`src/rtl/axil_mem_slave.sv`:
```
// AXI4-Lite responder that fronts a single-port synchronous word memory, one transaction at a time.
// Latency: write handshake to bvalid 1 cycle, read handshake to rvalid 2 cycles (1-cycle memory read).
// Backpressure: no readies while a response is outstanding; bvalid/rvalid held with stable data until accepted.
module axil_mem_slave #(
    parameter int unsigned ADDR_MEM_WIDTH = 10,
    parameter logic [31:0] MEM_BASE       = 32'h2000_0000,
    parameter logic [31:0] MEM_LENGTH     = 32'h1 << (ADDR_MEM_WIDTH + 2)
) (
    input  logic                      clk,
    input  logic                      nrst,

    input  logic [31:0]               awaddr,
    input  logic [2:0]                awprot,
    input  logic                      awvalid,
    output logic                      awready,

    input  logic [31:0]               wdata,
    input  logic [3:0]                wstrb,
    input  logic                      wvalid,
    output logic                      wready,

    output logic [1:0]                bresp,
    output logic                      bvalid,
    input  logic                      bready,

    input  logic [31:0]               araddr,
    input  logic [2:0]                arprot,
    input  logic                      arvalid,
    output logic                      arready,

    output logic [31:0]               rdata,
    output logic [1:0]                rresp,
    output logic                      rvalid,
    input  logic                      rready,

    output logic                      we_mem,
    output logic [3:0]                wstrb_mem,
    output logic [ADDR_MEM_WIDTH-1:0] addr_mem,
    output logic [31:0]               din_mem,
    input  logic [31:0]               dout_mem
);

    localparam logic [31:0] MEM_END     = MEM_BASE + MEM_LENGTH;
    localparam logic [1:0]  RESP_OKAY   = 2'b00;
    localparam logic [1:0]  RESP_SLVERR = 2'b10;
    localparam logic [31:0] RD_ERR_DATA = 32'hDEAD_BEEF;

    typedef enum logic [1:0] {
        IDLE   = 2'd0,
        B_RESP = 2'd1,
        R_WAIT = 2'd2,
        R_RESP = 2'd3
    } state_t;

    state_t state_q;
    state_t state_d;

    // Address decode for both channels; byte-lane bits [1:0] are simply dropped.
    logic [31:0]               aw_off;
    logic [31:0]               ar_off;
    logic                      aw_in_range;
    logic                      ar_in_range;
    logic [ADDR_MEM_WIDTH-1:0] aw_word;
    logic [ADDR_MEM_WIDTH-1:0] ar_word;

    assign aw_off      = awaddr - MEM_BASE;
    assign ar_off      = araddr - MEM_BASE;
    assign aw_in_range = (awaddr >= MEM_BASE) && (awaddr < MEM_END);
    assign ar_in_range = (araddr >= MEM_BASE) && (araddr < MEM_END);
    assign aw_word     = aw_off[ADDR_MEM_WIDTH+1:2];
    assign ar_word     = ar_off[ADDR_MEM_WIDTH+1:2];

    // Protection bits and the offset bits outside the word index carry no meaning here.
    logic unused_bits;
    assign unused_bits = ^{awprot, arprot, aw_off[1:0], ar_off[1:0],
                           aw_off[31:ADDR_MEM_WIDTH+2], ar_off[31:ADDR_MEM_WIDTH+2]};

    // Request arbitration in IDLE: AW and W must arrive together, and a write beats a read.
    logic wr_req;
    logic rd_req;

    assign wr_req = awvalid & wvalid;
    assign rd_req = arvalid & ~wr_req;

    // Latched read context and registered response fields.
    logic [ADDR_MEM_WIDTH-1:0] rd_addr_q;
    logic                      rd_in_range_q;
    logic [1:0]                bresp_q;
    logic [1:0]                rresp_q;
    logic [31:0]               rdata_q;

    assign bvalid = (state_q == B_RESP);
    assign rvalid = (state_q == R_RESP);
    assign bresp  = bresp_q;
    assign rresp  = rresp_q;
    assign rdata  = rdata_q;

    // Next-state, channel readies and memory port drive; everything quiet while reset is held.
    always_comb begin
        state_d   = state_q;
        awready   = 1'b0;
        wready    = 1'b0;
        arready   = 1'b0;
        we_mem    = 1'b0;
        wstrb_mem = 4'b0000;
        addr_mem  = '0;
        din_mem   = 32'h0;
        if (!nrst) begin
            case (state_q)
                IDLE: begin
                    awready = wr_req;
                    wready  = wr_req;
                    arready = rd_req;
                    if (wr_req) begin
                        if (aw_in_range) begin
                            we_mem    = 1'b1;
                            wstrb_mem = wstrb;
                            addr_mem  = aw_word;
                            din_mem   = wdata;
                        end
                        state_d = B_RESP;
                    end else if (rd_req) begin
                        addr_mem = ar_in_range ? ar_word : '0;
                        state_d  = R_WAIT;
                    end
                end
                B_RESP: begin
                    if (bready) begin
                        state_d = IDLE;
                    end
                end
                R_WAIT: begin
                    // Keep the address on the port so the memory output stays valid into the capture edge.
                    addr_mem = rd_addr_q;
                    state_d  = R_RESP;
                end
                R_RESP: begin
                    if (rready) begin
                        state_d = IDLE;
                    end
                end
                default: begin
                    state_d = IDLE;
                end
            endcase
        end
    end

    // State register with synchronous reset; a reset discards any pending response.
    always_ff @(posedge clk) begin
        if (nrst) begin
            state_q <= IDLE;
        end else begin
            state_q <= state_d;
        end
    end

    // Response and read-context registers, loaded at the handshake edge and in R_WAIT.
    always_ff @(posedge clk) begin
        if (nrst) begin
            bresp_q       <= RESP_OKAY;
            rresp_q       <= RESP_OKAY;
            rdata_q       <= 32'h0;
            rd_addr_q     <= '0;
            rd_in_range_q <= 1'b0;
        end else begin
            if (state_q == IDLE && wr_req) begin
                bresp_q <= aw_in_range ? RESP_OKAY : RESP_SLVERR;
            end
            if (state_q == IDLE && rd_req) begin
                rd_addr_q     <= ar_in_range ? ar_word : '0;
                rd_in_range_q <= ar_in_range;
            end
            if (state_q == R_WAIT) begin
                rdata_q <= rd_in_range_q ? dout_mem : RD_ERR_DATA;
                rresp_q <= rd_in_range_q ? RESP_OKAY : RESP_SLVERR;
            end
        end
    end

endmodule
```
`config.mk`:
```
export PLATFORM = ihp-sg13g2
export DESIGN_NAME = axil_mem_slave
export DESIGN_NICKNAME = d
export VERILOG_FILES = /design/src/rtl/axil_mem_slave.sv
export SDC_FILE = /design/constraint.sdc
export NUM_CORES = 1
export LEC_CHECK = 0
export ABC_CLOCK_PERIOD_IN_PS = 2800
export BUFFER_PORTS_ARGS = -buffer_cell sg13g2_buf_1
export CORE_UTILIZATION = 48
export CTS_BUF_LIST = sg13g2_buf_4
export CTS_CLUSTER_DIAMETER = 120
export DETAILED_ROUTE_END_ITERATION = 6
export PLACE_DENSITY = 0.91
export SLEW_MARGIN = 20
export SYNTH_ARGS = -nofsm -noshare
export SYNTH_HDL_FRONTEND = slang
export SYNTH_SLANG_ARGS = --single-unit
```
`constraint.sdc`:
```
create_clock -name clk -period 2.8 [get_ports clk]
set_input_delay 0 -clock clk [delete_from_list [all_inputs] [get_ports clk]]
set_output_delay 0 -clock clk [all_outputs]
set_load 0.005 [all_outputs]
```
==> results of run 1 <==
==> path summary, 6_finish.rpt <==
check	startpoint	endpoint	slack [ns]	depth (start not counted)
worst min-delay path	bready	state_q[0]$_SDFFE_PP0P_	0.03	3
worst min register to register	rdata[14]$_SDFFE_PP0P_	rdata[14]$_SDFFE_PP0P_	0.29	2
worst max register to register	state_q[0]$_SDFFE_PP0P_	rdata[9]$_SDFFE_PP0P_	1.34	8
worst max-delay path	state_q[1]$_SDFFE_PP0P_	din_mem[25]	1.10	8
==> flip-flops by register name, summed over array words and instances, names as in the netlist <==
register       flops
bresp              1
rresp              1
rdata             32
rd_in_range_q      1
state_q            2
rd_addr_q         10
==> critical path, cell delays in order, from the launching register on <==
cell	delay, ns
dfrbpq_1	0.18
buf_1	0.14
nor2_2	0.15
nand3_1	0.15
nor4_2	0.29
buf_1	0.19
buf_1	0.17
and2_1	0.13
buf_1	0.08
==> metrics by stage <==
step	hold slack, ns	cell area (µm²)	worst slack (ns)
5_1_grt	0.02061	7474	0.9251
4_1_cts	0.02210	7474	1.098
6_report	0.02940	7474	1.099
3_5_place_dp	0.1820	7207	1.332
2_1_floorplan	0.05830	5741	1.815
3_3_place_gp	0.1811	7207	1.396
==> cells in the final DEF, fill, tap and decap left out <==
| cell type | n |
|---|---|
| a21oi_1 | 22 |
| a221oi_1 | 1 |
| and2_1 | 40 |
| and3_1 | 2 |
| buf_1 | 261 |
| buf_4 | 9 |
| dfrbpq_1 | 47 |
| dlygate4sd3_1 | 8 |
| inv_1 | 12 |
| mux2_1 | 1 |
| nand2_1 | 31 |
| nand2b_1 | 3 |
| nand2b_2 | 1 |
| nand3_1 | 31 |
| nand3b_1 | 24 |
| nand4_1 | 20 |
| nor2_1 | 28 |
| nor2_2 | 1 |
| nor2b_1 | 12 |
| nor3_1 | 3 |
| nor4_1 | 12 |
| nor4_2 | 5 |
| o21ai_1 | 25 |
| or4_1 | 6 |
| tiehi | 47 |
| tielo | 2 |
==> routing by layer <==
metal	vias to the layer above	track usage	routed length [µm]	share of wire
Metal3	88	0.1754	7365	0.47
Metal2	1547	0.2592	7931	0.50
Metal1	1823	-	-	-
Metal4	0	0	485	0.031
Metal5	-	0	0	0
==> cell families after synthesis <==
| family | synth area share |
|---|---|
| other | 0.002688 |
| AO/OA/AOI/OAI | 0.08165 |
| flip-flops | 0.4264 |
| AND/OR/NAND/NOR | 0.3955 |
| buffers and inverters | 0.09039 |
| multiplexers | 0.003360 |
==> power by group <==
group / switching [mW] / internal [mW] / total [mW]
combinational: 0.106 / 0.0898 / 0.196
sequential: 0.0135 / 0.958 / 0.972
clock: 0.140 / 0.119 / 0.259
total: 0.260 / 1.17 / 1.43
==> repair_timing <==
item                                    CTS  global route
endpoints found under the setup margin    0             0
hold buffers                              8             0
setup buffers                             0             0
endpoints found under the hold margin     8             0
==> layout make-up <==
class	count	area [µm²]	share of cell area
multi-input combinational	268	2595	0.3472
sequential	47	2302	0.3081
timing repair buffer	269	2025	0.2709
tie	49	355.6	0.04758
clock buffer	9	130.6	0.01748
inverter	11	59.88	0.008012
clock inverter	1	5.443	0.0007283
==> run_results.csv, run 1 <==
group,metric,value,unit
yosys,synth.most_common_cell,"dfrbpq_1",
yosys,synthTopCellsByCount,"47 x dfrbpq_1, 40 x and2_1, 31 x nand2_1, 31 x nand3_1, 30 x buf_1",
yosys,yosysWarnings,1,
timing,fin_setup_tns,0,ns
yosys,synth_area_leader_cell,"dfrbpq_1",
placement,dp_hpwl,13.69,mm
final_layout,finish.net_count,800,
floorplanning,die_h,141.1,µm
routing,via_per_inst,5.287,
routing,routed_wl,15.78,mm
timing,clock-skew-final,0.007896,ns
yosys,synth_cell_types,27,
routing,firstDrtPassIters,4,
final_layout,drive_gt1_frac,0.02446,
clock_tree,cts_tree,"done",
placement,place_inst,636,
yosys,synthDominantCellAreaShare,0.4264,
final_layout,fillCellCount,533,
grt,grt_max_degree,9,
yosys,synthTopCellsByArea,"dfrbpq_1 43%, and2_1 6.7%, nand3b_1 5.6%",
timing,rsz0062_at_grt,"no",
final_layout,syn2layout_area_growth,38.41,%
clock_tree,cts-resized-gates,0,
setup_path,worst_setup_path_start_kind,"flop",
yosys,synth_ff_type,"dfrbpq_1",
grt,overflow,0,
clock_tree,clkLatencyLatePin,0.23,ns
grt,grt_antenna_before_repair,0,
routing,drc,0,
setup_path,worstSetupPathType,"reg -> out",
floorplanning,core_region_area,10780,µm²
final_layout,instances_no_fill,654,
power_and_ir_drop,p_leak,243.0,nW
routing,drt_iter0_drc,186,
floorplanning,std_cell_rows,27,
clock_tree,h-tree-depth,3,
clock_tree,cts_root_buffer,"buf_4",
power_and_ir_drop,p_total,1.427,mW
grt,first_global_vias,3492,
placement,gp_congestion,0.6460,
setup_path,required,2.80,ns
floorplanning,die-width,141.1,µm
setup_path,arrival,1.70,ns
routing,wl_per_cell,24.13,µm
yosys,syn_area,5400,µm²
run_status,status,"complete, no violations",
timing,setup_viol,0,
timing,tightest_slew,0.5091,ns
yosys,avgSynthCellArea,14.75,µm²
floorplanning,start_util,0.5010,
floorplanning,taps,0,
clock_tree,clkSinkCount,47,
floorplanning,die_area,19900,µm²
timing,slew-limit-headroom,0.7970,
yosys,yosysSeqAreaShare,0.4264,
setup_path,crit_fanout,8,
placement,port_buffers,220,
timing,timing.final.crit_share,0.6073,
clock_tree,path_clk_slew,0.05,ns
flow_run,drv_cap,0,
timing,drv_fanout,0,
timing,hold_violations,0,
timing,drv_slew,0,
final_layout,diodes,0,
power_and_ir_drop,power_density,191.0,nW/µm²
timing,max_freq,588.1,MHz
clock_tree,clockBufferDepth,2,
routing,drt.antenna.violating_nets,0,
grt,grt_usage,0.1063,
power_and_ir_drop,peakVddDrop,0.003277,V
clock_tree,numCtsBuffers,9,
min_path,hold_path_class,"in -> reg",
final_layout,postLayoutCoreUtil,0.6934,
timing,layout_min_cycle_time,1.701,ns
yosys,synth-seq-cells,47,
grt,grt_pass1_wl,23.77,mm
floorplanning,pin_count,233,
setup_path,cp-end-kind,"output port",
routing,num_vias,3458,
yosys,synthCells,366,
Note: power is estimated with default switching activity, not from simulation.
==> inputs of run 2 (changes only) <==
--- a/config.mk
+++ b/config.mk
@@ -5,13 +5,13 @@
 export SDC_FILE = /design/constraint.sdc
 export NUM_CORES = 1
 export LEC_CHECK = 0
-export ABC_CLOCK_PERIOD_IN_PS = 2800
+export ABC_CLOCK_PERIOD_IN_PS = 1450
 export BUFFER_PORTS_ARGS = -buffer_cell sg13g2_buf_1
-export CORE_UTILIZATION = 48
+export CORE_UTILIZATION = 40
 export CTS_BUF_LIST = sg13g2_buf_4
 export CTS_CLUSTER_DIAMETER = 120
 export DETAILED_ROUTE_END_ITERATION = 6
-export PLACE_DENSITY = 0.91
+export PLACE_DENSITY = 0.81
 export SLEW_MARGIN = 20
 export SYNTH_ARGS = -nofsm -noshare
 export SYNTH_HDL_FRONTEND = slang
==> constraint.sdc (replaced) <==
create_clock -name clk -period 1.45 [get_ports clk]
set_input_delay 0 -clock clk [delete_from_list [all_inputs] [get_ports clk]]
set_output_delay 0 -clock clk [all_outputs]
set_load 0.005 [all_outputs]
==> run 2 against run 1 <==
  * Non-clock buffer count grew 17
  * Critical path depth shrank 1
  * Via count decreased by 2.1%
  * Worst setup slack worse by 0.97 ns
  * Worst hold slack worse by 0.0055 ns
  * Sequential share of layout area decreased by 0.72 points
==> run_results.csv, run 2 (synthesis gave the netlist of run 1 again) <==
group,metric,value,unit
run_status,status,"complete, no violations",
timing,timing.final.crit_share,0.9140,
timing,layout_min_cycle_time,1.325,ns
timing,tightest_slew,0.2375,ns
power_and_ir_drop,power_density,363.3,nW/µm²
final_layout,largest_register_ffs,32,
routing,wl_per_cell,23.39,µm
routing,routed_wl,15.70,mm
clock_tree,cts_tree,"done",
grt,grt_antenna_before_repair,0,
floorplanning,die_area,22860,µm²
setup_path,worst_setup_path_start_kind,"flop",
grt,grt_pass1_wl,23.23,mm
placement,gp_congestion,0.6805,
routing,drc,0,
placement,dp_hpwl,13.70,mm
timing,hold_violations,0,
clock_tree,clkLatencyLatePin,0.23,ns
clock_tree,clkSinkCount,47,
power_and_ir_drop,peakVddDrop,0.006525,V
grt,overflow,0,
grt,grt_usage,0.09129,
flow_run,drv_cap,0,
final_layout,layout_common_cells,"267 x buf_1, 47 x tiehi, 45 x dfrbpq_1",
floorplanning,pin_count,233,
timing,rsz0062_at_grt,"no",
power_and_ir_drop,p_leak,373.7,nW
clock_tree,clockBufferDepth,2,
timing,drv_slew,0,
setup_path,worstPathCellList,"nor2_2 -> buf_1 -> and3_1 -> buf_1 -> nand4_1 -> nand3_1 -> buf_1",
clock_tree,cts_root_buffer,"buf_4",
setup_path,crit_slowest_cell,"dfrbpq_2",
grt,grt_max_degree,9,
setup_path,required,1.45,ns
floorplanning,die-width,151.2,µm
clock_tree,h-tree-depth,3,
routing,via_per_inst,5.048,
final_layout,finish.net_count,817,
floorplanning,taps,0,
setup_path,crit_fanout,8,
setup_path,cp-end-kind,"output port",
timing,max_freq,754.6,MHz
placement,port_buffers,220,
setup_path,worstSetupPathType,"reg -> out",
final_layout,final_common_cell,"buf_1",
setup_path,path_delay_family,"simple AND/OR/NAND/NOR gates",
floorplanning,die_h,151.2,µm
setup_path,cpMostUsedCell,"buf_1",
grt,first_global_vias,3609,
routing,drt_iter0_drc,129,
timing,drv_fanout,0,
clock_tree,numCtsBuffers,9,
final_layout,fillCellCount,740,
setup_path,slowest_delay,0.22,ns
clock_tree,path_clk_slew,0.05,ns
routing,firstDrtPassIters,4,
final_layout,diodes,0,
timing,fin_setup_tns,0,ns
final_layout,syn2layout_area_growth,41.94,%
timing,setup_viol,0,
setup_path,critPathBufInv,3,
floorplanning,core_region_area,13120,µm²
floorplanning,std_cell_rows,30,
min_path,hold_path_class,"in -> reg",
power_and_ir_drop,p_total,2.784,mW
routing,num_vias,3387,
routing,drt.antenna.violating_nets,0,
floorplanning,start_util,0.4116,
setup_path,arrival,1.33,ns
final_layout,drive_gt1_frac,0.04024,
timing,slew-limit-headroom,0.9053,
timing,clock-skew-final,0.004986,ns
==> run 2: changes by cell type in the layout (fill, tap and decap cells not counted) <==
cell	previous run	this run
buf_2	0	7
buf_1	261	267
buf_8	0	2
dfrbpq_1	47	45
dfrbpq_2	0	2
dlygate4sd3_1	8	10
==> run 2: final cells by class <==
cell class              count  area, µm²  area share
tie cells                  49      355.6     0.04640
flip-flops and latches     47       2306      0.3009
clock buffers               9      130.6     0.01705
clock inverters             1      5.443   0.0007102
multi-input cells         268       2595      0.3385
inverters                  11      59.88    0.007812
repair buffers            286       2212      0.2886
==> run 2: layer usage <==
| layer | vias up | wire [µm] | GRT usage |
|---|---|---|---|
| Metal1 | 1859 | - | - |
| Metal2 | 1471 | 7499 | 0.2085 |
| Metal3 | 57 | 7929 | 0.1605 |
| Metal4 | 0 | 268 | 0.001015 |
| Metal5 | - | 0 | 0 |
==> run 2: metrics by stage <==
| stage | worst slack [ns] | cell area [µm²] | hold WS, ns | std cells | utilization |
|---|---|---|---|---|---|
| after detailed placement | 0.2120 | 7312 | 0.1818 | 645 | 0.5574 |
| after global placement | 0.2826 | 7312 | 0.1803 | 645 | 0.5574 |
| after CTS | 0.01398 | 7628 | 0.01118 | 667 | 0.5815 |
| after global routing | 0.008952 | 7664 | 0.003728 | 671 | 0.5842 |
| after floorplan | 0.4646 | 5741 | 0.05830 | 413 | - |
| final | 0.1247 | 7664 | 0.02385 | 671 | 0.5842 |
==> run 2: where the power goes <==
part	switching [mW]	internal [mW]	total [mW]
clock	0.275	0.230	0.506
combinational	0.204	0.193	0.397
sequential	0.0290	1.85	1.88
total	0.508	2.28	2.78
==> run 2: what timing repair did <==
action / CTS / global route
hold endpoints to repair: 10 / 0
setup endpoints to repair: 17 / 35
hold buffers: 10 / 0
pin swaps: 1 / 3
setup buffers: 2 / 4
resized for setup: 1 / 4
==> run 2: worst min-delay path: stages <==
cell and delay [ns]:
buf_1 0.05, nand3b_1 0.09, o21ai_1 0.05, nor2_1 0.03
==> run 2: final timing paths <==
check / from / end / slack, ns / cells after the start
hold / removal: dout_mem[9] / rdata[9]$_SDFFE_PP0P_ / 0.02 / 4
setup / recovery: state_q[0]$_SDFFE_PP0P_ / addr_mem[2] / 0.12 / 7
hold reg to reg: bresp[1]$_SDFFE_PP0P_ / bresp[1]$_SDFFE_PP0P_ / 0.30 / 2
setup reg to reg: state_q[1]$_SDFFE_PP0P_ / rdata[26]$_SDFFE_PP0P_ / 0.37 / 7
==> inputs of run 3 (changes only) <==
--- a/config.mk
+++ b/config.mk
@@ -5,13 +5,14 @@
 export SDC_FILE = /design/constraint.sdc
 export NUM_CORES = 1
 export LEC_CHECK = 0
+export ABC_AREA = 1
 export ABC_CLOCK_PERIOD_IN_PS = 1450
 export BUFFER_PORTS_ARGS = -buffer_cell sg13g2_buf_1
 export CORE_UTILIZATION = 40
 export CTS_BUF_LIST = sg13g2_buf_4
 export CTS_CLUSTER_DIAMETER = 120
 export DETAILED_ROUTE_END_ITERATION = 6
-export PLACE_DENSITY = 0.81
+export PLACE_DENSITY = 0.82
 export SLEW_MARGIN = 20
 export SYNTH_ARGS = -nofsm -noshare
 export SYNTH_HDL_FRONTEND = slang
==> run 3 against run 2 <==
  * Sequential cell count unchanged
  * Routed wire length increased by 1.5%
  * Clock skew is essentially flat
  * Largest power group unchanged
==> run_results.csv, run 3 <==
group,metric,value,unit
yosys,synthDominantCellAreaShare,0.4503,
clock_tree,cts_root_buffer,"buf_4",
grt,overflow,0,
power_and_ir_drop,p_switching,0.6296,mW
final_layout,diodes,0,
floorplanning,core_region_area,12370,µm²
routing,routed_wl,15.93,mm
routing,firstDrtPassIters,4,
power_and_ir_drop,comb_power_share,0.194,
floorplanning,pin_count,233,
timing,drv_fanout,0,
clock_tree,clkSinkCount,47,
clock_tree,numCtsBuffers,9,
timing,tightest_slew,0.2511,ns
grt,grt_usage,0.09573,
power_and_ir_drop,p_seq_frac,0.643,
final_layout,layout.cell_area.non_filler,7894,µm²
yosys,synth-xor-area-share,0,
grt,grt_antenna_before_repair,0,
timing,layout_min_cycle_time,1.329,ns
yosys,synth_ff_type,"dfrbpq_1",
grt,grt_pass1_wl,23.49,mm
yosys,synth-seq-cells,47,
yosys,avgSynthCellArea,14.36,µm²
timing,slew-limit-headroom,0.8999,
final_layout,syn2layout_area_growth,54.40,%
yosys,synthTopCellsByArea,"dfrbpq_1 45%, a21oi_1 7.6%, nor2b_2 7.5%",
power_and_ir_drop,peakVddDrop,0.01039,V
yosys,synthCells,356,
placement,dpl_cell_area,6955,µm²
power_and_ir_drop,p_sw_frac,0.2024,
clock_tree,cts_tree,"done",
power_and_ir_drop,p_leak,331.2,nW
timing,fin_setup_tns,0,ns
yosys,synth_cell_types,27,
setup_path,cp-end-kind,"output port",
setup_path,arrival,1.33,ns
setup_path,worst_setup_path_start_kind,"flop",
routing,wl_per_cell,23.01,µm
clock_tree,path_clk_slew,0.05,ns
yosys,yosysWarnings,1,
setup_path,required,1.45,ns
yosys,synth_area_leader_cell,"dfrbpq_1",
yosys,synth_comb_area_leader,"simple AND/OR/NAND/NOR gates",
timing,drv_slew,0,
final_layout,final_common_cell,"buf_1",
power_and_ir_drop,power_density,394.0,nW/µm²
yosys,yosysSeqAreaShare,0.4503,
clock_tree,clkLatencyLatePin,0.23,ns
clock_tree,h-tree-depth,3,
routing,drt_iter0_drc,202,
final_layout,fillCellCount,634,
min_path,hold_path_class,"in -> reg",
timing,hold_violations,0,
run_status,status,"complete, no violations",
yosys,synth_mux_area_frac,0,
floorplanning,start_util,0.4135,
grt,grt_max_degree,9,
routing,drt.antenna.violating_nets,0,
setup_path,crit_fanout,5,
placement,gp_congestion,0.6290,
final_layout,multi_input_area,2295,µm²
yosys,synthTopCellsByCount,"50 x nand2_1, 47 x dfrbpq_1, 43 x a21oi_1",
floorplanning,taps,0,
floorplanning,die_area,21920,µm²
placement,dp_hpwl,12.75,mm
grt,first_global_vias,3388,
yosys,synth_compound_area_frac,0.1376,
routing,num_vias,3342,
timing,rsz0062_at_grt,"no",
yosys,synth.most_common_cell,"nand2_1",
setup_path,worstSetupPathType,"reg -> out",
timing,timing.final.crit_share,0.9162,
clock_tree,clockBufferDepth,2,
final_layout,drive_gt1_frac,0.1127,
routing,drc,0,
timing,max_freq,752.7,MHz
final_layout,seq_area,2306,µm²
floorplanning,std_cell_rows,29,
power_and_ir_drop,pwr-share-clk,0.163,
final_layout,layout_common_cells,"249 x buf_1, 50 x nand2_1, 47 x tiehi",
routing,via_per_inst,4.829,
floorplanning,die-width,148.1,µm
final_layout,largest_register_ffs,32,
placement,port_buffers,220,
power_and_ir_drop,internal_power,2.481,mW
final_layout,finish.net_count,838,
yosys,syn_area,5113,µm²
flow_run,drv_cap,0,
timing,setup_viol,0,
yosys,synthSimpleGateAreaFrac,0.3105,
timing,clock-skew-final,0.004963,ns
floorplanning,die_h,148.1,µm
==> run 3: changes by cell type after synthesis, sizes merged, moves of 10 or more <==
cell	previous run	this run
nor2	29	39
nand3	31	6
nor4	17	0
buf	38	21
inv	11	37
nor2b	12	48
nand4	20	7
nand3b	24	1
a21oi	22	43
nand2	31	60
and2	40	1
==> run 3: area by class of cell <==
class                      instances  share of cell area
multi-input combinational        249              0.2907
clock inverter                     1           0.0006895
inverter                          37             0.02758
tie                               49             0.04505
sequential                        47              0.2921
clock buffer                       9             0.01655
timing repair buffer             300              0.3273
==> run 3: cell families (layout without fill, tap and decap cells) <==
group,Yosys count,after routing
compound gates,76,76
simple gates,173,173
buf+inv,58,347
flops,47,47
other cells,2,49
==> run 3: final timing paths <==
| kind | start | end | slack [ns] | depth (start not counted) |
|---|---|---|---|---|
| min reg2reg | bresp[1]$_SDFFE_PP0P_ | bresp[1]$_SDFFE_PP0P_ | 0.31 | 2 |
| min | araddr[10] | rd_addr_q[8]$_SDFFE_PP0P_ | 0.01 | 4 |
| max | state_q[0]$_SDFFE_PP0P_ | addr_mem[7] | 0.12 | 8 |
| max reg2reg | state_q[1]$_SDFFE_PP0P_ | rdata[0]$_SDFFE_PP0P_ | 0.15 | 7 |
==> run 3: metal layers <==
metal / wire, µm / GRT usage
Metal5: 0 / 0
Metal4: 584 / 0.005668
Metal3: 6655 / 0.1421
Metal2: 8686 / 0.2481
==> run 3: what timing repair did <==
| item | 4_1_cts | 5_1_grt |
|---|---|---|
| hold endpoints to repair | 39 | 2 |
| endpoints found under the setup margin | 34 | 41 |
| hold buffers | 39 | 2 |
| setup buffers | 3 | 10 |
| pin swaps | 1 | 9 |
| resized for setup | 3 | 10 |
==> run 3: through the flow <==
stage	hold slack, ns	cells	utilization	setup slack (ns)	power (mW)
2_1_floorplan	0.06056	403	-	0.5018	2.273
3_3_place_gp	0.1579	628	0.5624	0.1991	2.497
3_5_place_dp	0.1605	628	0.5624	0.1328	2.521
4_1_cts	0.002647	680	0.6277	0.008871	3.088
5_1_grt	0.003023	692	0.6384	0.002761	3.258
6_report	0.01261	692	0.6384	0.1214	3.111
==> run 3: worst max-delay path, stage by stage, from the launching register on <==
cell	delay, ns
dfrbpq_2	0.21
nor2_2	0.09
buf_1	0.10
nand2_2	0.07
nor2_2	0.11
buf_1	0.12
nand4_1	0.18
a21oi_1	0.12
buf_1	0.10
==> run 3: power by group through the flow <==
| stage | Combinational, mW | Clock, mW | Sequential (mW) |
|---|---|---|---|
| 6_report | 0.605 | 0.506 | 2.00 |
| 5_1_grt | 0.674 | 0.576 | 2.01 |
| 4_1_cts | 0.573 | 0.520 | 1.99 |
| 3_5_place_dp | 0.503 | 0 | 2.02 |
| 3_3_place_gp | 0.485 | 0 | 2.01 |
| 2_1_floorplan | 0.258 | 0 | 2.02 |
